==> src/rtl/iir1_sequencer_pkg.sv <==
// iir_pkg: shared constants and helpers for the first-order IIR sequencer.
//   - Q16.16 format constants (DATA_W, FRAC_W, ONE) and saturation limits
//   - FSM state encodings and config-port address map
//   - reset values of the coefficient registers (pass-through filter)
//   - add_q(): DATA_W-wide add, saturating when IIR_SAT_EN is defined, else wrapping
// Build option: `define IIR_SAT_EN to enable saturation of adds and products.
package iir_pkg;

  localparam int unsigned DATA_W = 32;
  localparam int unsigned FRAC_W = 16;

  localparam logic [DATA_W-1:0] ONE     = 32'h0001_0000;
  localparam logic [DATA_W-1:0] SAT_MAX = 32'h7FFF_FFFF;
  localparam logic [DATA_W-1:0] SAT_MIN = 32'h8000_0000;

  typedef logic [2:0] state_t;
  localparam state_t StIdle  = 3'd0;
  localparam state_t StMulA  = 3'd1;
  localparam state_t StMulB0 = 3'd2;
  localparam state_t StMulB1 = 3'd3;
  localparam state_t StDone  = 3'd4;

  localparam logic [2:0] CfgA1   = 3'd0;
  localparam logic [2:0] CfgB0   = 3'd1;
  localparam logic [2:0] CfgB1   = 3'd2;
  localparam logic [2:0] CfgXoff = 3'd3;
  localparam logic [2:0] CfgW0   = 3'd4;
  localparam logic [2:0] CfgClr  = 3'd5;

  localparam logic [DATA_W-1:0] RstA1   = '0;
  localparam logic [DATA_W-1:0] RstB0   = '0;
  localparam logic [DATA_W-1:0] RstB1   = ONE;
  localparam logic [DATA_W-1:0] RstXoff = '0;
  localparam logic [DATA_W-1:0] RstW0   = '0;

  function automatic logic [DATA_W-1:0] add_q(logic [DATA_W-1:0] a, logic [DATA_W-1:0] b);
`ifdef IIR_SAT_EN
    logic [DATA_W:0] s;
    s = {a[DATA_W-1], a} + {b[DATA_W-1], b};
    // Sign bit disagreeing with the guard bit means signed overflow.
    if (s[DATA_W] != s[DATA_W-1]) add_q = s[DATA_W] ? SAT_MIN : SAT_MAX;
    else                          add_q = s[DATA_W-1:0];
`else
    add_q = a + b;
`endif
  endfunction

endpackage

==> src/rtl/iir1_sequencer_if.sv <==
// iir1_sequencer_if: sample in (valid/ready), config write port, result out (valid/ready).
//   master: sample source / config writer / result consumer
//   slave : the sequencer
interface iir1_sequencer_if;
  import iir_pkg::*;

  logic              in_valid;
  logic              in_ready;
  logic [DATA_W-1:0] in_data;
  logic              cfg_we;
  logic [2:0]        cfg_addr;
  logic [DATA_W-1:0] cfg_wdata;
  logic              out_valid;
  logic              out_ready;
  logic [DATA_W-1:0] out_y;
  logic [DATA_W-1:0] out_w;
  logic              busy;

  modport master (
    output in_valid, in_data, cfg_we, cfg_addr, cfg_wdata, out_ready,
    input  in_ready, out_valid, out_y, out_w, busy
  );

  modport slave (
    input  in_valid, in_data, cfg_we, cfg_addr, cfg_wdata, out_ready,
    output in_ready, out_valid, out_y, out_w, busy
  );

endinterface

==> src/rtl/iir1_sequencer_mul_q.sv <==
// iir_mul_q: combinational signed Q16.16 multiply.
//   a_i, b_i : signed operands
//   p_o      : floor((a_i*b_i) >> FRAC_W), saturated with IIR_SAT_EN, else bits [47:16]
module iir_mul_q
  import iir_pkg::*;
(
  input  logic [DATA_W-1:0] a_i,
  input  logic [DATA_W-1:0] b_i,
  output logic [DATA_W-1:0] p_o
);

  logic signed [2*DATA_W-1:0] prod;

  assign prod = $signed({{DATA_W{a_i[DATA_W-1]}}, a_i}) *
                $signed({{DATA_W{b_i[DATA_W-1]}}, b_i});

`ifdef IIR_SAT_EN
  logic signed [2*DATA_W-1:0] shifted;
  assign shifted = prod >>> FRAC_W;

  always_comb begin
    if (shifted > $signed({{DATA_W{1'b0}}, SAT_MAX}))      p_o = SAT_MAX;
    else if (shifted < $signed({{DATA_W{1'b1}}, SAT_MIN})) p_o = SAT_MIN;
    else                                                   p_o = shifted[DATA_W-1:0];
  end
`else
  logic unused_prod;
  assign unused_prod = ^{prod[2*DATA_W-1:FRAC_W+DATA_W], prod[FRAC_W-1:0]};
  assign p_o = prod[FRAC_W+DATA_W-1:FRAC_W];
`endif

endmodule

==> src/rtl/iir1_sequencer.sv <==
// iir1_sequencer: first-order IIR section sequencer.
//   w[n] = (x[n] + xoff) + a1*w[n-1];  y[n] = b0*w[n-1] + b1*w[n]
// One shared multiplier/adder over IDLE -> MUL_A -> MUL_B0 -> MUL_B1 -> DONE.
// Ports: clk, rst (async, active-high), bus (iir1_sequencer_if.slave):
//   in_valid/in_ready/in_data, cfg_we/cfg_addr/cfg_wdata,
//   out_valid/out_ready/out_y/out_w, busy.
// Build option: IIR_SAT_EN selects saturating (defined) or wrapping (undefined) arithmetic.
module iir1_sequencer
  import iir_pkg::*;
(
  input logic             clk,
  input logic             rst,
  iir1_sequencer_if.slave bus
);

  state_t state_q, state_d;
  logic [DATA_W-1:0] a1_q, a1_d, b0_q, b0_d, b1_q, b1_d, xoff_q, xoff_d, w0_q, w0_d;
  logic [DATA_W-1:0] a1_sh_q, a1_sh_d, b0_sh_q, b0_sh_d, b1_sh_q, b1_sh_d;
  logic [DATA_W-1:0] xoff_sh_q, xoff_sh_d, x_q, x_d;
  logic [DATA_W-1:0] wprev_q, wprev_d, wacc_q, wacc_d, yacc_q, yacc_d;
  logic [DATA_W-1:0] out_y_q, out_y_d, out_w_q, out_w_d;
  logic              out_valid_q, out_valid_d, clr_pend_q, clr_pend_d;
  logic [DATA_W-1:0] mul_a, mul_b, mul_p;
  logic              accept;

  // Acceptance is blocked while a clear is pending so the clear lands before the next sample.
  assign bus.in_ready  = (state_q == StIdle) && !clr_pend_q && !rst;
  assign accept        = bus.in_valid && (state_q == StIdle) && !clr_pend_q;
  assign bus.out_valid = out_valid_q;
  assign bus.out_y     = out_y_q;
  assign bus.out_w     = out_w_q;
  assign bus.busy      = (state_q != StIdle);

  always_comb begin
    mul_a = '0;
    mul_b = '0;
    case (state_q)
      StMulA:  begin mul_a = a1_sh_q; mul_b = wprev_q; end
      StMulB0: begin mul_a = b0_sh_q; mul_b = wprev_q; end
      StMulB1: begin mul_a = b1_sh_q; mul_b = wacc_q;  end
      default: ;
    endcase
  end

  iir_mul_q u_mul (
    .a_i (mul_a),
    .b_i (mul_b),
    .p_o (mul_p)
  );

  always_comb begin
    state_d     = state_q;
    a1_d        = a1_q;
    b0_d        = b0_q;
    b1_d        = b1_q;
    xoff_d      = xoff_q;
    w0_d        = w0_q;
    a1_sh_d     = a1_sh_q;
    b0_sh_d     = b0_sh_q;
    b1_sh_d     = b1_sh_q;
    xoff_sh_d   = xoff_sh_q;
    x_d         = x_q;
    wprev_d     = wprev_q;
    wacc_d      = wacc_q;
    yacc_d      = yacc_q;
    out_y_d     = out_y_q;
    out_w_d     = out_w_q;
    out_valid_d = out_valid_q;
    clr_pend_d  = clr_pend_q;

    case (state_q)
      StIdle: begin
        if (clr_pend_q) begin
          wprev_d    = w0_q;
          clr_pend_d = 1'b0;
        end
        if (accept) begin
          // Shadows take the pre-write values, so a same-cycle config write misses this sample.
          x_d       = bus.in_data;
          a1_sh_d   = a1_q;
          b0_sh_d   = b0_q;
          b1_sh_d   = b1_q;
          xoff_sh_d = xoff_q;
          state_d   = StMulA;
        end
      end
      StMulA: begin
        wacc_d  = add_q(add_q(x_q, xoff_sh_q), mul_p);
        state_d = StMulB0;
      end
      StMulB0: begin
        yacc_d  = mul_p;
        state_d = StMulB1;
      end
      StMulB1: begin
        yacc_d      = add_q(yacc_q, mul_p);
        out_y_d     = yacc_d;
        out_w_d     = wacc_q;
        out_valid_d = 1'b1;
        wprev_d     = wacc_q;
        state_d     = StDone;
      end
      StDone: begin
        if (bus.out_ready) begin
          out_valid_d = 1'b0;
          state_d     = StIdle;
        end
      end
      default: state_d = StIdle;
    endcase

    // After the FSM so a new clear request wins over the one being retired.
    if (bus.cfg_we) begin
      case (bus.cfg_addr)
        CfgA1:   a1_d       = bus.cfg_wdata;
        CfgB0:   b0_d       = bus.cfg_wdata;
        CfgB1:   b1_d       = bus.cfg_wdata;
        CfgXoff: xoff_d     = bus.cfg_wdata;
        CfgW0:   w0_d       = bus.cfg_wdata;
        CfgClr:  clr_pend_d = 1'b1;
        default: ;
      endcase
    end
  end

  always_ff @(posedge clk or posedge rst) begin
    if (rst) begin
      state_q     <= StIdle;
      a1_q        <= RstA1;
      b0_q        <= RstB0;
      b1_q        <= RstB1;
      xoff_q      <= RstXoff;
      w0_q        <= RstW0;
      a1_sh_q     <= '0;
      b0_sh_q     <= '0;
      b1_sh_q     <= '0;
      xoff_sh_q   <= '0;
      x_q         <= '0;
      wprev_q     <= '0;
      wacc_q      <= '0;
      yacc_q      <= '0;
      out_y_q     <= '0;
      out_w_q     <= '0;
      out_valid_q <= 1'b0;
      clr_pend_q  <= 1'b0;
    end else begin
      state_q     <= state_d;
      a1_q        <= a1_d;
      b0_q        <= b0_d;
      b1_q        <= b1_d;
      xoff_q      <= xoff_d;
      w0_q        <= w0_d;
      a1_sh_q     <= a1_sh_d;
      b0_sh_q     <= b0_sh_d;
      b1_sh_q     <= b1_sh_d;
      xoff_sh_q   <= xoff_sh_d;
      x_q         <= x_d;
      wprev_q     <= wprev_d;
      wacc_q      <= wacc_d;
      yacc_q      <= yacc_d;
      out_y_q     <= out_y_d;
      out_w_q     <= out_w_d;
      out_valid_q <= out_valid_d;
      clr_pend_q  <= clr_pend_d;
    end
  end

endmodule
==> src/flat_wrapper.sv <==
// flat-port wrapper written by rule: the top's interface ports become plain ports
module iir1_sequencer_flat import iir_pkg::*;
  (clk, rst, bus_in_valid, bus_in_data, bus_cfg_we, bus_cfg_addr, bus_cfg_wdata, bus_out_ready, bus_in_ready, bus_out_valid, bus_out_y, bus_out_w, bus_busy);
  iir1_sequencer_if bus_i ();
  input logic clk;
  input logic rst;
  input wire logic [$bits(bus_i.in_valid)-1:0] bus_in_valid;
  input wire logic [$bits(bus_i.in_data)-1:0] bus_in_data;
  input wire logic [$bits(bus_i.cfg_we)-1:0] bus_cfg_we;
  input wire logic [$bits(bus_i.cfg_addr)-1:0] bus_cfg_addr;
  input wire logic [$bits(bus_i.cfg_wdata)-1:0] bus_cfg_wdata;
  input wire logic [$bits(bus_i.out_ready)-1:0] bus_out_ready;
  output wire logic [$bits(bus_i.in_ready)-1:0] bus_in_ready;
  output wire logic [$bits(bus_i.out_valid)-1:0] bus_out_valid;
  output wire logic [$bits(bus_i.out_y)-1:0] bus_out_y;
  output wire logic [$bits(bus_i.out_w)-1:0] bus_out_w;
  output wire logic [$bits(bus_i.busy)-1:0] bus_busy;
  assign bus_i.in_valid = bus_in_valid;
  assign bus_i.in_data = bus_in_data;
  assign bus_i.cfg_we = bus_cfg_we;
  assign bus_i.cfg_addr = bus_cfg_addr;
  assign bus_i.cfg_wdata = bus_cfg_wdata;
  assign bus_i.out_ready = bus_out_ready;
  assign bus_in_ready = bus_i.in_ready;
  assign bus_out_valid = bus_i.out_valid;
  assign bus_out_y = bus_i.out_y;
  assign bus_out_w = bus_i.out_w;
  assign bus_busy = bus_i.busy;
  iir1_sequencer u_core (.clk(clk), .rst(rst), .bus(bus_i));
endmodule
==> config.mk <==
export PLATFORM = ihp-sg13g2
export DESIGN_NAME = iir1_sequencer_flat
export DESIGN_NICKNAME = d
export VERILOG_FILES = /design/src/rtl/iir1_sequencer_pkg.sv /design/src/rtl/iir1_sequencer_if.sv /design/src/rtl/iir1_sequencer_mul_q.sv /design/src/rtl/iir1_sequencer.sv /design/src/flat_wrapper.sv
export SDC_FILE = /design/constraint.sdc
export NUM_CORES = 2
export LEC_CHECK = 0
export BUFFER_PORTS_ARGS = -buffer_cell sg13g2_buf_2
export CORE_UTILIZATION = 40
export DETAILED_ROUTE_END_ITERATION = 8
export SYNTH_ARGS = -nofsm -noshare
export SYNTH_HDL_FRONTEND = slang
export SYNTH_SLANG_ARGS = --single-unit
export TNS_END_PERCENT = 10
==> constraint.sdc <==
create_clock -name clk -period 8.2 [get_ports clk]
set_clock_uncertainty 0.1 [all_clocks]
set_input_delay 0.41 -clock clk [delete_from_list [all_inputs] [get_ports clk]]
set_output_delay 0.41 -clock clk [all_outputs]
set_load 0.05 [all_outputs]
# --- Word-level counts from Yosys, hierarchy flattened ---
# Index checks and enable logic that the tools add are counted.
word_totals:
  ff_bits: 485
  input_bits: 72
  output_inout_bits: 67
  word_cells: 69
op_classes:
  n_addsub: 3
  n_mul: 1
  n_eq_ne: 12
  muxes: 13
  n_reduce_logical: 22
op_table:
  columns: ["operator", "count"]
  rows:
  - ["$pmux W32 S2", 3]
  - ["$add A32 B32 Y32", 3]
  - ["$pmux W32 S3", 1]
  - ["$mul A32 B32 Y48", 1]
  - ["$mux W32", 1]
  - ["$reduce_and A2 Y1", 9]
  - ["$pmux W3 S5", 1]
  - ["$eq A3 B2 Y1 const B", 4]
  - ["$eq A3 B3 Y1 const B", 3]
  - ["$eq A3 B1 Y1 const B", 2]
  - ["$logic_not A3 Y1", 2]
  - ["$mux W3", 2]
  - ["$reduce_bool A2 Y1", 3]
  - ["$logic_and A1 B1 Y1", 4]
  - ["$mux W1", 4]
  - ["$ne A2 B1 Y1 const B", 2]
  - ["$reduce_bool A3 Y1", 1]
  - ["$logic_not A1 Y1", 2]
  - ["$ne A2 B2 Y1 const B", 1]
  - ["$pmux W1 S2", 1]
  - ["$reduce_or A2 Y1", 1]

# --- Depth between registers and ports, before layout ---
logic_depth:
  word_depth: 6
  ltp_mapped: 76
  mapped_depth_nobuf: 49

# --- Hierarchy ---
# Synthesis repeated with hierarchy kept, for this count alone.
hier_totals:
  hier_cells: 9747
  hier_area_um2: 120936.9
by_module_without_submodules:
  columns: ["module", "instances", "cells_each", "area_each_um2", "seq_area_each_um2"]
  rows:
  - ["iir_mul_q", 1, 7073, 73136.9, 0.0]
  - ["iir1_sequencer", 1, 2674, 47800.0, 23759.6]

# --- Worst setup path after synthesis ---
# OpenSTA, ideal clock, no wires.
synth_path:
  path_kind: "flip-flop to flip-flop"
  from: "register u_core.state_q[1]"
  to: "register u_core.yacc_q[29]"
  setup_ns: 0.132
  arrival_time_ns: 7.544
  t_required_ns: 7.968
  path_slack_ns: 0.425
  path_stages_with_launch: 72
  path_buffers: 22
  period_less_slack_ns: 7.775
  path_cell_list: "dfrbpq_1 buf_8 buf_8 buf_8 mux2_1 mux2_1 buf_2 and2_1 buf_2 nand2_1 a21o_1 buf_1 o21ai_1 a22oi_1 o21ai_1 buf_2 xnor2_1 mux2_1 [... 36 more ...] o21ai_1 a21oi_2 o21ai_1 a22oi_1 buf_4 o21ai_1 a21oi_2 o21ai_1 a22oi_1 buf_4 o21ai_1 a21oi_2 o21ai_1 buf_2 a21o_1 nand4_1 nand3_1 a22oi_1"
synth_between:
  elab_chain_cells: 6
  elab_cells_between_ends: 10
  cone_classes: "add/sub (1); mul (1); eq/ne (3); mux (3); reduce/logical (2)"
synth_lines:
  columns: ["element", "line_no", "text"]
  rows:
  - ["start, declared", "iir1_sequencer.sv:16", "state_t state_q, state_d;"]
  - ["start signal, assigned", "iir1_sequencer.sv:128", "state_q <= StIdle;"]
  - ["start signal, assigned", "iir1_sequencer.sv:147", "state_q <= state_d;"]
  - ["$eq A3 B1 Y1 / $eq A3 B2 Y1 (equally long branches)", "iir1_sequencer.sv:37, iir1_sequencer.sv:71", null]
  - ["$reduce_or A2 Y1 (no source line)", null, null]
  - ["$pmux W32 S2", "iir1_sequencer.sv:37", "case (state_q)"]
  - ["$mul A32 B32 Y48", "iir1_sequencer_mul_q.sv:14", "assign prod = $signed({{DATA_W{a_i[DATA_W-1]}}, a_i}) *"]
  - ["$add A32 B32 Y32", "iir1_sequencer_pkg.sv:44", "add_q = a + b;"]
  - ["$pmux W32 S2", "iir1_sequencer.sv:71", "case (state_q)"]
  - ["end signal, assigned", "iir1_sequencer.sv:160", "yacc_q <= yacc_d;"]
  - ["end, declared", "iir1_sequencer.sv:20", "logic [DATA_W-1:0] wprev_q, wprev_d, wacc_q, wacc_d, yacc_q, yacc_d;"]
# Parallel ways exist; a longest one is shown, timed or not.
# A chain may end at the register's enable or synchronous reset.

# --- Final worst setup path ---
# Same ends and word-level chain as after synthesis.

==> results_dict.tcl <==
set metrics [dict create \
    drc_errors 0 \
    fanout_violations 1 \
    synth_seq_cells 485 \
    max_stage_delay_ns 0.25 \
    worstReg2RegEnd "u_core.yacc_q[29]" \
    min_from "bus_in_data[15]" \
    ys_seq_area_frac 0.191 \
    violations "max-fanout violations, negative setup slack" \
    place_area_sq_um 127000 \
    synth_top_area_frac 0.191 \
    area_growth_syn_to_layout_pct 7.82 \
    clock-sinks 485 \
    max_freq_mhz 121 \
    n_tap_cell 0 \
    hold_buffers 0 \
    drv_slew 0 \
    syn_nets 10200 \
    grtUsageTotal 0.111 \
    cts_max_level 4 \
    io_buffers 138 \
    cp-end-kind "flip-flop" \
    wl_per_cell_um 28.9 \
    synth_top_area_cell "dfrbpq_1" \
    reg2reg_depth 73 \
    synth_area_leaders "dfrbpq_1 19%, xnor2_1 17%, nand2_1 8.5%" \
    holdPathStages 2 \
    fin_cells 11000 \
    cp-start-kind "flip-flop" \
    routed_via_density 6.52 \
    critPathSlowestCell "nor4_2" \
    clkLatencyLatePin_ns 0.34 \
    initial_core_util 0.402 \
    worst_slew_pin_slew_ns 0.965 \
    path_max_fanout 8 \
    grt_antenna_before_repair 0 \
    diodes 0 \
    grt_max_degree 17 \
    ant_nets 0 \
    setup_viol 8 \
    nets 11100 \
    highest_layer "Metal5" \
    finalHoldViolations 0 \
    placementRows 147 \
    drive_above_1_share 0.0708 \
    finalInstanceArea_sq_um 134000 \
    yosysWarnings 1 \
    r2r_setup_slack_ns -0.09 \
    synthTopCellsByCount "1476 x xnor2_1, 1463 x nand2_1, 866 x o21ai_1" \
    wirelength_mm 317 \
    clock_path_buffers 3 \
    post-route-period-util 1.01 \
    root_buffer "buf_16" \
    cp_common_cell "buf_1" \
    cp.required_ns 8.29 \
    grt_pass1_wl_mm 470 \
    dp.cells 10600 \
    setup_slack_ns -0.0867 \
    synth_cell_types 43 \
    syn_area_per_cell_sq_um 12.3 \
    cts_buffers 78 \
    core-area_sq_um 310000 \
    wl_metal4_mm 27.0 \
    clkTransAtPathRegs_ns 0.03 \
    boundaryPins 139 \
    drt_iter0_drc 4983 \
    metal3_length_mm 136 \
    grt_pass1_vias 66100 \
    worst_ep_arrival_time_ns 8.38 \
    crit_start "u_core.state_q[1]" \
    syn_area_sq_um 125000 \
    dieArea_sq_um 352000 \
    synthCells 10100 \
    cts_tree "built" \
    ys.flop_type "dfrbpq_1" \
    place_congestion 0.561 \
    layout_min_cycle_time_ns 8.29 \
    dr_total_vias 71700 \
    holdPathEnd "u_core.x_q[15]" \
    maxCapViolations 0 \
    die_h_um 593 \
    fin_util 0.434 \
    rsz0062_at_grt "yes" \
    dr.pass1.iters 7 \
    hpwl_mm 265 \
    slew_headroom 0.615 \
    fp.dieW_um 593 \
    worstReg2RegStart "u_core.state_q[1]" \
    grt.overflow.total 0 \
    synth_most_common_cell "xnor2_1" \
    worstSetupPathType "flip-flop to flip-flop" \
    wl_metal2_mm 154 \
    holdCritPathClass "primary input to flip-flop" \
    status "complete, but fails checks" \
]
==> placed cells by master, fill, tap and decap left out, types with 315 or more instances in the layout <==
cell type | Yosys | routed
nor2_1 | 755 | 736
xnor2_1 | 1476 | 1476
buf_1 | 854 | 1574
o21ai_1 | 866 | 866
a21oi_1 | 605 | 565
nand2_1 | 1463 | 1441
dfrbpq_1 | 485 | 484
nand3_1 | 415 | 415
xor2_1 | 355 | 355
a21o_1 | 318 | 315
mux2_1 | 475 | 453
buf_2 | 205 | 347
==> per-stage QoR <==
| step | setup WS (ns) | setup TNS (ns) | hold WS (ns) |
|---|---|---|---|
| after floorplan | 0.425 | 0 | 0.157 |
| after global placement | -0.235 | -1.81 | 0.172 |
| after detailed placement | -0.530 | -5.87 | 0.177 |
| after CTS | -0.00105 | -0.00105 | 0.0883 |
| after global routing | -0.777 | -12.01 | 0.0367 |
| final | -0.0867 | -0.451 | 0.167 |
==> per-layer routing <==
metal / track usage / vias up
Metal1: - / 35300
Metal2: 0.266 / 32900
Metal3: 0.174 / 3407
Metal4: 0.0112 / 67
Metal5: 0.000699 / -
==> what timing repair did <==
item / 4_1_cts / 5_1_grt
setup endpoints to repair: 20 / 27
pin swaps: 116 / 262
resized for setup: 73 / 165
endpoints found under the hold margin: 0 / 0
cloned: 0 / 0
setup buffers: 144 / 201
==> cells by family after synthesis <==
kind of cell,count (synthesis),share of synthesized area
AND/OR/NAND/NOR,3801,0.253
flip-flops,485,0.191
AO/OA/AOI/OAI,2043,0.165
XOR/XNOR,1831,0.213
buffers and inverters,1508,0.108
multiplexers,478,0.0698
==> worst max-delay path by stage <==
stage / to / slack [ns]
global route: u_core.wacc_q[29] / -0.78
floorplan: u_core.yacc_q[29] / 0.42
global placement: u_core.wacc_q[30] / -0.24
finish: u_core.yacc_q[29] / -0.09
detailed placement: u_core.yacc_q[29] / -0.53
CTS: u_core.wacc_q[27] / -0.001
==> cell type report <==
| class | instances | area, sq um |
|---|---|---|
| Multi-Input combinational cell | 8153 | 88000 |
| Clock buffer | 82 | 3700 |
| Fill cell | 19400 | 175000 |
| Inverter | 213 | 1190 |
| Sequential cell | 485 | 23800 |
| Timing Repair Buffer | 2066 | 17700 |
==> critical path, delay by kind of cell, from the launching register on <==
family / cells / cell delay (ns)
xor gates and xnor gates: 3 / 0.37
AOI/OAI and AO/OA: 25 / 3.15
DFF: 1 / 0.19
buffers and inverters: 30 / 2.50
muxes: 2 / 0.31
and+or+nand+nor: 13 / 1.51
Power is left out: the tool's default activity adds up to more than one toggle a clock period on the data nets, which glitch-free logic cannot reach.
